### config.mk
export PLATFORM = asap7
export DESIGN_NAME = instr_fetch_unit
export DESIGN_NICKNAME = d
export VERILOG_FILES = /design/src/rtl/fetch_defs.sv /design/src/rtl/fetch_queue.sv /design/src/rtl/instr_fetch_unit.sv
export SDC_FILE = /design/constraint.sdc
export NUM_CORES = 1
export LEC_CHECK = 0
export BUFFER_PORTS_ARGS = -buffer_cell BUFx4_ASAP7_75t_R
export CORE_AREA = 2.5 2.5 19 19.2
export CORNER = WC
export DETAILED_ROUTE_END_ITERATION = 8
export DIE_AREA = 0 0 21.5 21.7
export PLACE_DENSITY = 0.9
export SLEW_MARGIN = 20
export SYNTH_ARGS = -nofsm -noshare
export SYNTH_HDL_FRONTEND = slang
export SYNTH_SLANG_ARGS = --single-unit
### constraint.sdc
# times in ps, capacitances in fF
create_clock -name clock -period 570 [get_ports clock]
set_clock_uncertainty 10 [all_clocks]
set_input_delay 57 -clock clock [delete_from_list [all_inputs] [get_ports clock]]
set_output_delay 57 -clock clock [all_outputs]
set_load 1 [all_outputs]
### src/rtl/fetch_defs.sv
// Shared definitions for the instruction fetch unit: FSM encoding, fetch constants
// and the prefetch queue entry layout.
package fetch_defs;

   typedef enum logic [1:0] {
      ST_BOOT = 2'd0,
      ST_RUN  = 2'd1,
      ST_HALT = 2'd2
   } fetch_state_t;

   localparam logic [31:0] PC_STEP   = 32'd4;
   localparam logic [31:0] HALT_WORD = 32'h0000_0000;

   typedef struct packed {
      logic [31:0] pc;
      logic [31:0] instr;
   } fetch_entry_t;

   // Instructions are word aligned; redirect targets drop their low two bits.
   function automatic logic [31:0] align_pc(input logic [31:0] addr);
      return addr & ~32'h0000_0003;
   endfunction

endpackage

### src/rtl/fetch_queue.sv
// Prefetch FIFO: ring buffer feeding a registered head slot. count covers both the
// buffered entries and the head, so full/empty describe the whole queue.
module fetch_queue
   import fetch_defs::*;
#(
   parameter int DEPTH = 2
) (
   input  logic                   clock,
   input  logic                   reset,
   input  logic                   push,
   input  fetch_entry_t           push_data,
   input  logic                   pop,
   input  logic                   flush,
   output logic                   full,
   output logic                   empty,
   output logic [$clog2(DEPTH):0] count,
   output logic                   head_valid,
   output fetch_entry_t           head_data
);

   localparam int PW = $clog2(DEPTH);

   fetch_entry_t    mem [DEPTH];
   logic [PW-1:0]   wr_ptr;
   logic [PW-1:0]   rd_ptr;
   logic [PW:0]     mem_count;
   logic            head_valid_q;
   fetch_entry_t    head_q;

   logic            push_acc;
   logic            pop_acc;
   logic            load;

   assign count      = mem_count + {{PW{1'b0}}, head_valid_q};
   assign full       = (count == (PW + 1)'(DEPTH));
   assign empty      = (count == '0);
   assign head_valid = head_valid_q;
   assign head_data  = head_q;

   assign push_acc = push && !full && !flush;
   assign pop_acc  = pop && head_valid_q && !flush;
   // Refill the head only from entries already buffered, never from this cycle's push.
   assign load     = (!head_valid_q || pop_acc) && (mem_count != '0) && !flush;

   // NOTE: sequential state is updated with non-blocking assignments only, so every
   // register here sees the pre-edge values of the others regardless of statement order.
   always_ff @(posedge clock) begin
      if (reset) begin
         wr_ptr       <= '0;
         rd_ptr       <= '0;
         mem_count    <= '0;
         head_valid_q <= 1'b0;
         head_q       <= '0;
      end else if (flush) begin
         wr_ptr       <= '0;
         rd_ptr       <= '0;
         mem_count    <= '0;
         head_valid_q <= 1'b0;
      end else begin
         if (push_acc) wr_ptr <= wr_ptr + 1'b1;
         if (load) begin
            rd_ptr <= rd_ptr + 1'b1;
            head_q <= mem[rd_ptr];
         end
         mem_count <= mem_count + {{PW{1'b0}}, push_acc} - {{PW{1'b0}}, load};
         if (load)         head_valid_q <= 1'b1;
         else if (pop_acc) head_valid_q <= 1'b0;
      end
   end

   // NOTE: the storage array is deliberately not reset; the pointers and counts define
   // which slots are live, so stale contents are never observed.
   always_ff @(posedge clock) begin
      if (push_acc) mem[wr_ptr] <= push_data;
   end

endmodule

### src/rtl/instr_fetch_unit.sv
// PC register, fetch FSM and ROM control in front of the prefetch queue.
// Optional FETCH_STATS_EN adds a fetch_count output counting pushed instructions.
module instr_fetch_unit
   import fetch_defs::*;
#(
   parameter logic [31:0] RESET_PC    = 32'h0000_0000,
   parameter int          QUEUE_DEPTH = 2
) (
   input  logic        clock,
   input  logic        reset,
   output logic [31:0] rom_address,
   output logic        rom_chip_select,
   output logic        rom_output_enable,
   input  logic [63:0] rom_data,
   output logic        instr_valid,
   output logic [31:0] instr,
   output logic [31:0] instr_pc,
   input  logic        instr_ready,
   input  logic        redirect_valid,
   input  logic [31:0] redirect_pc,
   output logic        halted
`ifdef FETCH_STATS_EN
   ,
   output logic [31:0] fetch_count
`endif
);

   fetch_state_t state_q, state_d;
   logic [31:0]  pc_q, pc_d;

   logic         fetch;
   logic         zero_word;
   logic         push;
   logic         queue_full;
   logic         queue_empty;
   logic [$clog2(QUEUE_DEPTH):0] queue_count;
   logic         head_valid;
   fetch_entry_t head_data;
   fetch_entry_t push_data;

   // The ROM upper half and the spare queue status flags are intentionally unobserved.
   logic unused_status;
   assign unused_status = ^{rom_data[63:32], queue_empty, queue_count};

   assign fetch     = (state_q == ST_RUN) && !queue_full && !redirect_valid;
   assign zero_word = (rom_data[31:0] == HALT_WORD);
   assign push      = fetch && !zero_word;
   assign push_data = '{pc: pc_q, instr: rom_data[31:0]};

   // NOTE: every signal driven here gets its default first, so no path can leave one
   // unassigned and infer a latch.
   always_comb begin
      state_d = state_q;
      pc_d    = pc_q;
      case (state_q)
         ST_BOOT: state_d = ST_RUN;
         ST_RUN:  if (fetch && zero_word) state_d = ST_HALT;
         ST_HALT: state_d = ST_HALT;
         default: state_d = ST_BOOT;
      endcase
      if (push) pc_d = pc_q + PC_STEP;
      // Redirect overrides halt, push and the normal PC advance.
      if (redirect_valid) begin
         state_d = ST_RUN;
         pc_d    = align_pc(redirect_pc);
      end
   end

   always_ff @(posedge clock) begin
      if (reset) begin
         state_q <= ST_BOOT;
         pc_q    <= RESET_PC;
      end else begin
         state_q <= state_d;
         pc_q    <= pc_d;
      end
   end

   fetch_queue #(
      .DEPTH (QUEUE_DEPTH)
   ) u_queue (
      .clock      (clock),
      .reset      (reset),
      .push       (push),
      .push_data  (push_data),
      .pop        (instr_ready),
      .flush      (redirect_valid),
      .full       (queue_full),
      .empty      (queue_empty),
      .count      (queue_count),
      .head_valid (head_valid),
      .head_data  (head_data)
   );

   assign rom_address       = pc_q;
   assign rom_chip_select   = fetch;
   assign rom_output_enable = fetch;
   assign instr_valid       = head_valid;
   assign instr             = head_data.instr;
   assign instr_pc          = head_data.pc;
   assign halted            = (state_q == ST_HALT);

`ifdef FETCH_STATS_EN
   logic [31:0] fetch_count_q;

   always_ff @(posedge clock) begin
      if (reset)     fetch_count_q <= '0;
      else if (push) fetch_count_q <= fetch_count_q + 32'd1;
   end

   assign fetch_count = fetch_count_q;
`endif

endmodule

==> impl_metrics.env, run 1 <==
export IMPL_clock_latency_ps=146
export IMPL_setup_worst_path_end_class="flop"
export IMPL_crit_end="rom_address[28]"
export IMPL_drt_wirelength_per_cell_microns=2.42
export IMPL_wl_m3_microns=1790
export IMPL_htree_levels=1
export IMPL_r2r_start="rom_address[11]"
export IMPL_crit_path_start_kind="flop"
export IMPL_drc=0
export IMPL_period_minus_slack_ps=561
export IMPL_swShare_pct=24.3
export IMPL_holdWs_ps=6.21
export IMPL_slew_headroom_pct=29.2
export IMPL_ys_async_sr_fraction_pct=0
export IMPL_root_buffer="BUFx4"
export IMPL_clk_pin_slew_worst_paths_ps=25
export IMPL_rrSetupSlack_ps=9
export IMPL_combPwrFrac_pct=17.1
export IMPL_yosysSeqAreaShare_pct=44.5
export IMPL_row_count=61
export IMPL_worst_ep_arrival_time_ps=672
export IMPL_die_width_microns=21.5
export IMPL_drtIter0Drc=240
export IMPL_max_cap_violations=0
export IMPL_final_hold_violation_count=0
export IMPL_drive_gt1_share_pct=49.8
export IMPL_synth_cells=1078
export IMPL_wl_m2_microns=1250
export IMPL_grt_pass1_wl_microns=5430
export IMPL_drt_first_pass_iters=4
export IMPL_fin_crit_sh_pct=98.4
export IMPL_num_antenna_cells=0
export IMPL_worstSetupStartpoint="rom_address[11]"
export IMPL_areaGrowthSynthToFinish_pct=24.2
export IMPL_fin_util_pct=67.2
export IMPL_overflow=0
export IMPL_grt_util_m2_pct=18.8
export IMPL_use_m4_pct=4.05
export IMPL_required_ps=681
export IMPL_crit_type="flop to flop"
export IMPL_grt_util_all_layers_pct=8.74
export IMPL_finalSetupTns_ps=0
export IMPL_powerDensity_nw_per_um2=5120
export IMPL_port_buffers=161
export IMPL_yosysWarnings=1
export IMPL_syn_cell_area_sq_um=146
export IMPL_p_int_uw=702
export IMPL_initial_core_util_pct=54.1
export IMPL_ios=200
export IMPL_routed_wl_microns=3690
export IMPL_drv_slew=0
export IMPL_worstHoldStart="redirect_pc[25]"
export IMPL_cts_num_sinks=223
export IMPL_dieHeight_microns=21.7
export IMPL_synth_ff_type="DFFHQNx1"
export IMPL_cts_buffer_depth=3
export IMPL_grt_busiest_layer="M2"
export IMPL_pwr_share_clk_pct=31.9
export IMPL_r2r_cells=7
export IMPL_synth_avg_cell_area_sq_um=0.136
export IMPL_path_max_fanout=5
export IMPL_finalSetupViolations=0
export IMPL_clock_fmax_mhz=1780
export IMPL_gp_congestion=0.552
export IMPL_status="finished clean"
export IMPL_grt_max_degree=63
export IMPL_hold_class="primary input to flop"
export IMPL_rr_endpoint="rom_address[28]"
export IMPL_switching_power_uw=226
export IMPL_vias=11200
export IMPL_final_antenna_net_count=0
export IMPL_die_area_sq_um=467
export IMPL_p_seq_share_pct=51.0
export IMPL_rsz0062_at_grt="false"
export IMPL_finalNetCount=1484
export IMPL_synth_distinct_cells=31
export IMPL_wl_m4_microns=520
export IMPL_vdd_drop_max_mv=4.08
export IMPL_grt_pass1_vias=10200
export IMPL_synth_seq_cells=223
export IMPL_grt_use_m3_pct=17.7
export IMPL_core_region_area_sq_um=270
export IMPL_cts_buffers=27
export IMPL_worst_pin_slew_ps=227
export IMPL_routed_via_density=7.36
export IMPL_hpwl_microns=2330
export IMPL_cts_tree="built"
export IMPL_power_leakage_uw=2.45
[power groups by stage]
stage	Combinational (uW)	Sequential [uW]	Clock, uW
detailed placement	139	485	0
CTS	153	474	296
global route	167	477	310
floorplan	110	481	0
global placement	137	484	0
finish	159	474	297
[stage by stage]
step | worst slack [ps] | cells | power (uW) | cell area [sq um]
2_1_floorplan | 73.1 | 1081 | 591 | 146
3_3_place_gp | 50.1 | 1305 | 621 | 162
3_5_place_dp | 44.0 | 1305 | 624 | 162
5_1_grt | 0.761 | 1527 | 953 | 182
6_report | 9.21 | 1527 | 930 | 182
4_1_cts | 12.2 | 1479 | 923 | 178
[placed cells by master, fill, tap and decap left out, types with 14 or more instances in the layout]
master    netlist  routed
DFFHQNx1      223     222
BUFx2          71     194
BUFx4           0     164
OA21x2        123     123
NAND2x1       103     103
INVx1         103     100
OR2x2          75      75
OA211x2        67      67
AOI211x1       64      64
NOR2x1         62      62
AO21x1         43      42
OR3x1          30      30
BUFx8           0      24
OR4x1          17      17
AND2x2         14      14
[worst max-delay path, stage by stage, from the launching register on]
cell and delay, ps:
DFFHQNx1 104, OR4x1 71, OR5x1 100, OR5x1 93
OR3x1 54, AO221x1 51, AOI21x1 19, BUFx2 33
[cells in the mapped netlist, types with 14 or more instances]
master    instances  area share (%)
AND2x2           14            0.84
OR2x2            75             4.5
INVx1           103             3.1
OR4x1            17             1.2
OA211x2          67             5.3
DFFHQNx1        223              44
OR3x1            30             1.8
OA21x2          123             8.6
AOI211x1         64             7.7
BUFx2            71             3.5
NOR2x1           62             3.7
AO21x1           43             2.6
NAND2x1         103             6.2
[cell type report]
| cell class | instances | area [sq um] |
|---|---|---|
| multi-input combinational | 665 | 70.0 |
| tap | 122 | 3.56 |
| timing repair buffer | 360 | 31.5 |
| clock inverter | 2 | 0.190 |
| inverter | 103 | 4.58 |
| clock buffer | 48 | 6.65 |
| fill | 1140 | 88.7 |
| sequential | 223 | 65.1 |
| tie | 4 | 0.175 |
[layer usage]
layer	part of all wire (%)	up-vias
M1	-	4282
M2	34	5952
M3	49	869
M4	14	138
M5	3.6	0
M6	0	0
M7	0	-
[registers in the layout (all words and copies together), names as in the netlist]
name and cells:
u_queue.mem 124, u_queue.head_data 62, u_queue.mem_count 2, u_queue.rd_ptr 1
state_q 2, u_queue.head_valid 1, rom_address 30, u_queue.wr_ptr 1
[kinds of logic (layout without fill, tap and decap cells)]
kind of cell	count (synthesis)	count (layout)	share of synthesized area, %
xor gates and xnor gates	4	4	0.439
DFF	223	223	44.5
AOI/OAI and AO/OA	338	338	27.7
other	1	4	0.0299
and+or+nand+nor	323	323	19.8
buffers and inverters	189	513	7.66
[worst min path at each step]
stage / cells after the start / slack, ps / end
finish: 4 / 6 / rom_address[25]
global route: 4 / -0.9 / u_queue.mem[1][16]
CTS: 4 / 0.04 / u_queue.mem[0][3]
detailed placement: 1 / 75 / u_queue.head_data[10]
global placement: 1 / 75 / u_queue.head_data[17]
floorplan: 2 / 57 / rom_address[14]
[timing repair]
action,4_1_cts,5_1_grt
setup buffers,0,5
resized for setup,1,1
endpoints found under the hold margin,106,52
endpoints found under the setup margin,1,1
hold buffers,124,43
Power figures use the tool's default switching activity.
==> run 2, diff against run 1 <==
--- a/config.mk
+++ b/config.mk
@@ -5,7 +5,7 @@
 export SDC_FILE = /design/constraint.sdc
 export NUM_CORES = 1
 export LEC_CHECK = 0
-export BUFFER_PORTS_ARGS = -buffer_cell BUFx4_ASAP7_75t_R
+export BUFFER_PORTS_ARGS = -buffer_cell BUFx2_ASAP7_75t_R
 export CORE_AREA = 2.5 2.5 19 19.2
 export CORNER = WC
 export DETAILED_ROUTE_END_ITERATION = 8
==> impl_metrics.env, run 2 (synthesis gave the netlist of run 1 again) <==
export IMPL_ios=200
export IMPL_crit_chain="OR4x1 > OR5x1 > OR5x1 > OR3x1 > OA211x2 > OA21x2"
export IMPL_cts_tree="built"
export IMPL_htree_levels=1
export IMPL_crit_path_start_kind="flop"
export IMPL_routed_wl_microns=3690
export IMPL_clock_latency_ps=143
export IMPL_hpwl_microns=2280
export IMPL_cts_num_sinks=223
export IMPL_drc=0
export IMPL_cpPeakStageDelay_ps=102
export IMPL_crit_type="flop to flop"
export IMPL_timing_final_ws_setup_ps=35.3
export IMPL_port_buffers=161
export IMPL_hold_path_depth=3
export IMPL_r2r_cells=6
export IMPL_die_width_microns=21.5
export IMPL_clk_pin_slew_worst_paths_ps=24
export IMPL_setup_worst_path_end_class="flop"
export IMPL_cts_buffers=28
export IMPL_dp_cells=1300
export IMPL_gp_congestion=0.553
export IMPL_cts_setup_buffers=0
export IMPL_largest_register_ffs=124
export IMPL_routed_via_density=7.32
export IMPL_clock_fmax_mhz=1870
export IMPL_status="finished clean"
export IMPL_cts_resized=0
export IMPL_final_hold_violation_count=0
export IMPL_grt_pass1_vias=10600
export IMPL_finalSetupViolations=0
export IMPL_dieHeight_microns=21.7
export IMPL_worst_pin_slew_ps=216
export IMPL_layoutNonFillerInstCount=1536
export IMPL_vias=11200
export IMPL_path_max_fanout=5
export IMPL_worst_ep_arrival_time_ps=656
export IMPL_drv_slew=0
export IMPL_powerDensity_nw_per_um2=5110
export IMPL_grt_max_degree=65
export IMPL_grt_pass1_wl_microns=5690
export IMPL_max_cap_violations=0
export IMPL_num_antenna_cells=0
export IMPL_grt_util_all_layers_pct=9.19
export IMPL_finalSetupTns_ps=0
export IMPL_ctsHoldBuffers=194
export IMPL_crit_buf_inv=0
export IMPL_fin_crit_sh_pct=93.8
export IMPL_cp_top_family="simple AND/OR/NAND/NOR gates"
export IMPL_worst_path_max_delay_cell="DFFHQNx1"
export IMPL_required_ps=691
export IMPL_final_common_cell="BUFx2"
export IMPL_areaGrowthSynthToFinish_pct=21.3
export IMPL_mostFrequentLayoutCells="BUFx2 (370), DFFHQNx1 (222), OA21x2 (123)"
export IMPL_path_depth=6
export IMPL_hold_class="primary input to flop"
export IMPL_period_minus_slack_ps=535
export IMPL_slew_headroom_pct=32.6
export IMPL_crit_top_cell="OR5x1"
export IMPL_core_region_area_sq_um=270
export IMPL_finalNetCount=1502
export IMPL_drt_first_pass_iters=4
export IMPL_drive_gt1_share_pct=50.1
export IMPL_pre_cts_ws_ps=39.3
export IMPL_regMostFlops="u_queue.mem"
export IMPL_vdd_drop_max_mv=3.87
export IMPL_die_area_sq_um=467
export IMPL_multi_input_area_sq_um=70.0
export IMPL_nFillCells=1121
export IMPL_cts_buffer_depth=3
export IMPL_fin_util_pct=65.6
export IMPL_power_leakage_uw=2.24
export IMPL_overflow=0
export IMPL_initial_core_util_pct=54.1
export IMPL_drt_wirelength_per_cell_microns=2.40
export IMPL_root_buffer="BUFx4"
export IMPL_final_antenna_net_count=0
export IMPL_rsz0062_at_grt="false"
export IMPL_drtIter0Drc=345
export IMPL_ff_latch_area_sq_um=65.1
export IMPL_row_count=61
-- run 2: metal layers --
metal	up-vias	track usage (%)	wire, microns
M6	0	0	0
M2	5937	19.5	1240
M5	0	2.08	135
M7	-	0	0
M3	854	19.1	1790
M1	4309	-	-
M4	139	3.93	534
-- run 2: cell type report --
cell class / count / area share, %
clock buffer: 39 / 3.30
timing repair buffer: 377 / 15.8
tap: 122 / 2.01
sequential: 223 / 36.7
multi-input combinational: 665 / 39.5
tie: 4 / 0.0987
clock inverter: 3 / 0.123
inverter: 103 / 2.57
-- run 2: path summary, 6_finish.rpt --
check,to,slack (ps),from
min reg2reg,u_queue.head_data[61],75,u_queue.head_data[61]
min,state_q[0],6,redirect_valid
max,rom_address[27],35,rom_address[11]
max reg2reg,rom_address[27],35,rom_address[11]
-- run 2: worst register-to-register path: stages, from the launching register on --
cell and delay (ps):
DFFHQNx1 102, OR4x1 69, OR5x1 101, OR5x1 93, OR3x1 54, OA211x2 56
OA21x2 38
-- run 2: power by group --
part / switching, uW / internal (uW) / total (uW)
Sequential: 34.1 / 440 / 475
Clock: 125 / 151 / 276
Combinational: 60.9 / 94.0 / 156
-- run 2: stage by stage --
stage               power [uW]  area [sq um]  hold WS (ps)
floorplan                  591           146          56.6
finish                     907           177          5.85
global placement           613           157          75.0
detailed placement         616           157          74.6
global route               931           177          2.16
CTS                        904           177          1.60
==> run 3, diff against run 2 <==
--- a/config.mk
+++ b/config.mk
@@ -6,11 +6,12 @@
 export NUM_CORES = 1
 export LEC_CHECK = 0
 export BUFFER_PORTS_ARGS = -buffer_cell BUFx2_ASAP7_75t_R
-export CORE_AREA = 2.5 2.5 19 19.2
+export CORE_AREA = 0.5 0.5 17 17.2
 export CORNER = WC
 export DETAILED_ROUTE_END_ITERATION = 8
-export DIE_AREA = 0 0 21.5 21.7
+export DIE_AREA = 0 0 17.5 17.7
 export PLACE_DENSITY = 0.9
+export SKIP_LAST_GASP = 1
 export SLEW_MARGIN = 20
 export SYNTH_ARGS = -nofsm -noshare
 export SYNTH_HDL_FRONTEND = slang
--- a/constraint.sdc
+++ b/constraint.sdc
@@ -3,4 +3,4 @@
 set_clock_uncertainty 10 [all_clocks]
 set_input_delay 57 -clock clock [delete_from_list [all_inputs] [get_ports clock]]
 set_output_delay 57 -clock clock [all_outputs]
-set_load 1 [all_outputs]
+set_load 2 [all_outputs]
==> impl_metrics.env, run 3 (synthesis gave the netlist of run 1 again) <==
export IMPL_finalSetupTns_ps=0
export IMPL_overflow=0
export IMPL_drt_wirelength_per_cell_microns=2.16
export IMPL_clk_pin_slew_worst_paths_ps=23
export IMPL_slew_headroom_pct=27.5
export IMPL_crit_type="flop to primary output"
export IMPL_cts_num_sinks=223
export IMPL_cts_buffer_depth=3
export IMPL_grt_pass1_vias=10700
export IMPL_final_common_cell="BUFx2"
export IMPL_crit_path_start_kind="flop"
export IMPL_drc=0
export IMPL_finalSetupViolations=0
export IMPL_hpwl_microns=1990
export IMPL_powerDensity_nw_per_um2=5140
export IMPL_core_region_area_sq_um=270
export IMPL_finalNetCount=1515
export IMPL_layoutNonFillerInstCount=1554
export IMPL_hold_class="primary input to flop"
export IMPL_drt_first_pass_iters=4
export IMPL_power_leakage_uw=2.28
export IMPL_fin_crit_sh_pct=94.4
export IMPL_gp_congestion=0.578
export IMPL_wl_m2_microns=1110
export IMPL_final_antenna_net_count=0
export IMPL_num_antenna_cells=0
export IMPL_dp_cells=1305
export IMPL_htree_levels=1
export IMPL_ios=200
export IMPL_rsz0062_at_grt="false"
export IMPL_timing_final_ws_setup_ps=31.8
export IMPL_die_area_sq_um=310
export IMPL_pre_cts_ws_ps=20.8
export IMPL_root_buffer="BUFx4"
export IMPL_vias=11300
export IMPL_fin_area_sq_um=179
export IMPL_placed_area_sq_um=158
export IMPL_cts_buffers=27
export IMPL_areaGrowthSynthToFinish_pct=22.5
export IMPL_routed_wl_microns=3360
export IMPL_worst_ep_arrival_time_ps=471
export IMPL_die_width_microns=17.5
export IMPL_grt_util_all_layers_pct=12.8
export IMPL_period_minus_slack_ps=538
export IMPL_row_count=61
export IMPL_port_buffers=161
export IMPL_status="finished clean"
export IMPL_routed_via_density=7.28
export IMPL_regMostFlops="u_queue.mem"
export IMPL_setup_worst_path_end_class="primary output"
export IMPL_required_ps=503
export IMPL_max_cap_violations=0
export IMPL_cts_tree="built"
export IMPL_wl_m3_microns=1740
export IMPL_dieHeight_microns=17.7
export IMPL_drv_slew=0
export IMPL_clock_fmax_mhz=1860
export IMPL_drive_gt1_share_pct=50.8
export IMPL_initial_core_util_pct=54.1
export IMPL_mostFrequentLayoutCells="BUFx2 (383), DFFHQNx1 (222), OA21x2 (123)"
export IMPL_drtIter0Drc=189
export IMPL_worst_pin_slew_ps=232
export IMPL_vdd_drop_max_mv=4.06
export IMPL_clock_latency_ps=142
export IMPL_final_hold_violation_count=0
export IMPL_wl_m4_microns=432
export IMPL_grt_pass1_wl_microns=5260
export IMPL_path_max_fanout=9
export IMPL_largest_register_ffs=124
export IMPL_fin_util_pct=66.2
export IMPL_grt_max_degree=64
-- run 3: changes by cell type in the layout (fill, tap and decap cells not counted), moves of 2 or more --
cell / delta
BUFx2: +13
BUFx5: +2
BUFx4f: +3
BUFx6f: +3
INVx3: -2
BUFx8: -2
-- run 3: where the power goes --
group / total (uW) / switching (uW) / internal [uW]
sequential: 474 / 33.9 / 440
clock: 285 / 127 / 159
combinational: 161 / 64.0 / 95.2
-- run 3: routing by layer --
metal  vias up  global-route usage [%]  part of all wire (%)
M7           -                       0                     0
M6           0                       0                     0
M5           0                    2.15                   2.4
M4         111                    2.94                    13
M3         859                    27.8                    52
M2        6007                    29.1                    33
M1        4340                       -                     -
-- run 3: worst paths after layout --
check / startpoint / endpoint / slack (ps) / depth (start not counted)
setup / recovery: u_queue.mem_count[0] / rom_output_enable / 32 / 6
hold / removal: redirect_pc[2] / rom_address[2] / 12 / 5
setup reg to reg: rom_address[11] / rom_address[27] / 34 / 6
hold reg to reg: u_queue.head_data[14] / u_queue.head_data[14] / 75 / 1
-- run 3: critical path, stage by stage (launching register included) --
cell,delay [ps]
DFFHQNx1,97
OR2x2,46
OA211x2,52
NAND2x2,29
INVx4,25
BUFx2,41
BUFx2,37
-- run 3: repair_timing --
| action | in CTS | in global routing |
|---|---|---|
| endpoints found under the setup margin | 2 | 1 |
| hold endpoints to repair | 112 | 1 |
| pin swaps | 0 | 1 |
| setup buffers | 0 | 4 |
| resized for setup | 3 | 1 |
| hold buffers | 198 | 1 |
-- run 3: stage by stage --
step	total power [uW]	hold WS, ps
after floorplan	594	56.6
after global placement	616	75.2
after detailed placement	619	74.7
after CTS	916	3.28
after global routing	943	3.43
final	920	12.2
-- run 3: layout make-up --
class,instances,area [sq um]
fill,1180,91.3
tap,122,3.56
sequential,223,65.1
clock inverter,1,0.0729
tie,4,0.175
timing repair buffer,391,29.3
multi-input combinational,665,70.0
clock buffer,45,6.34
inverter,103,4.58
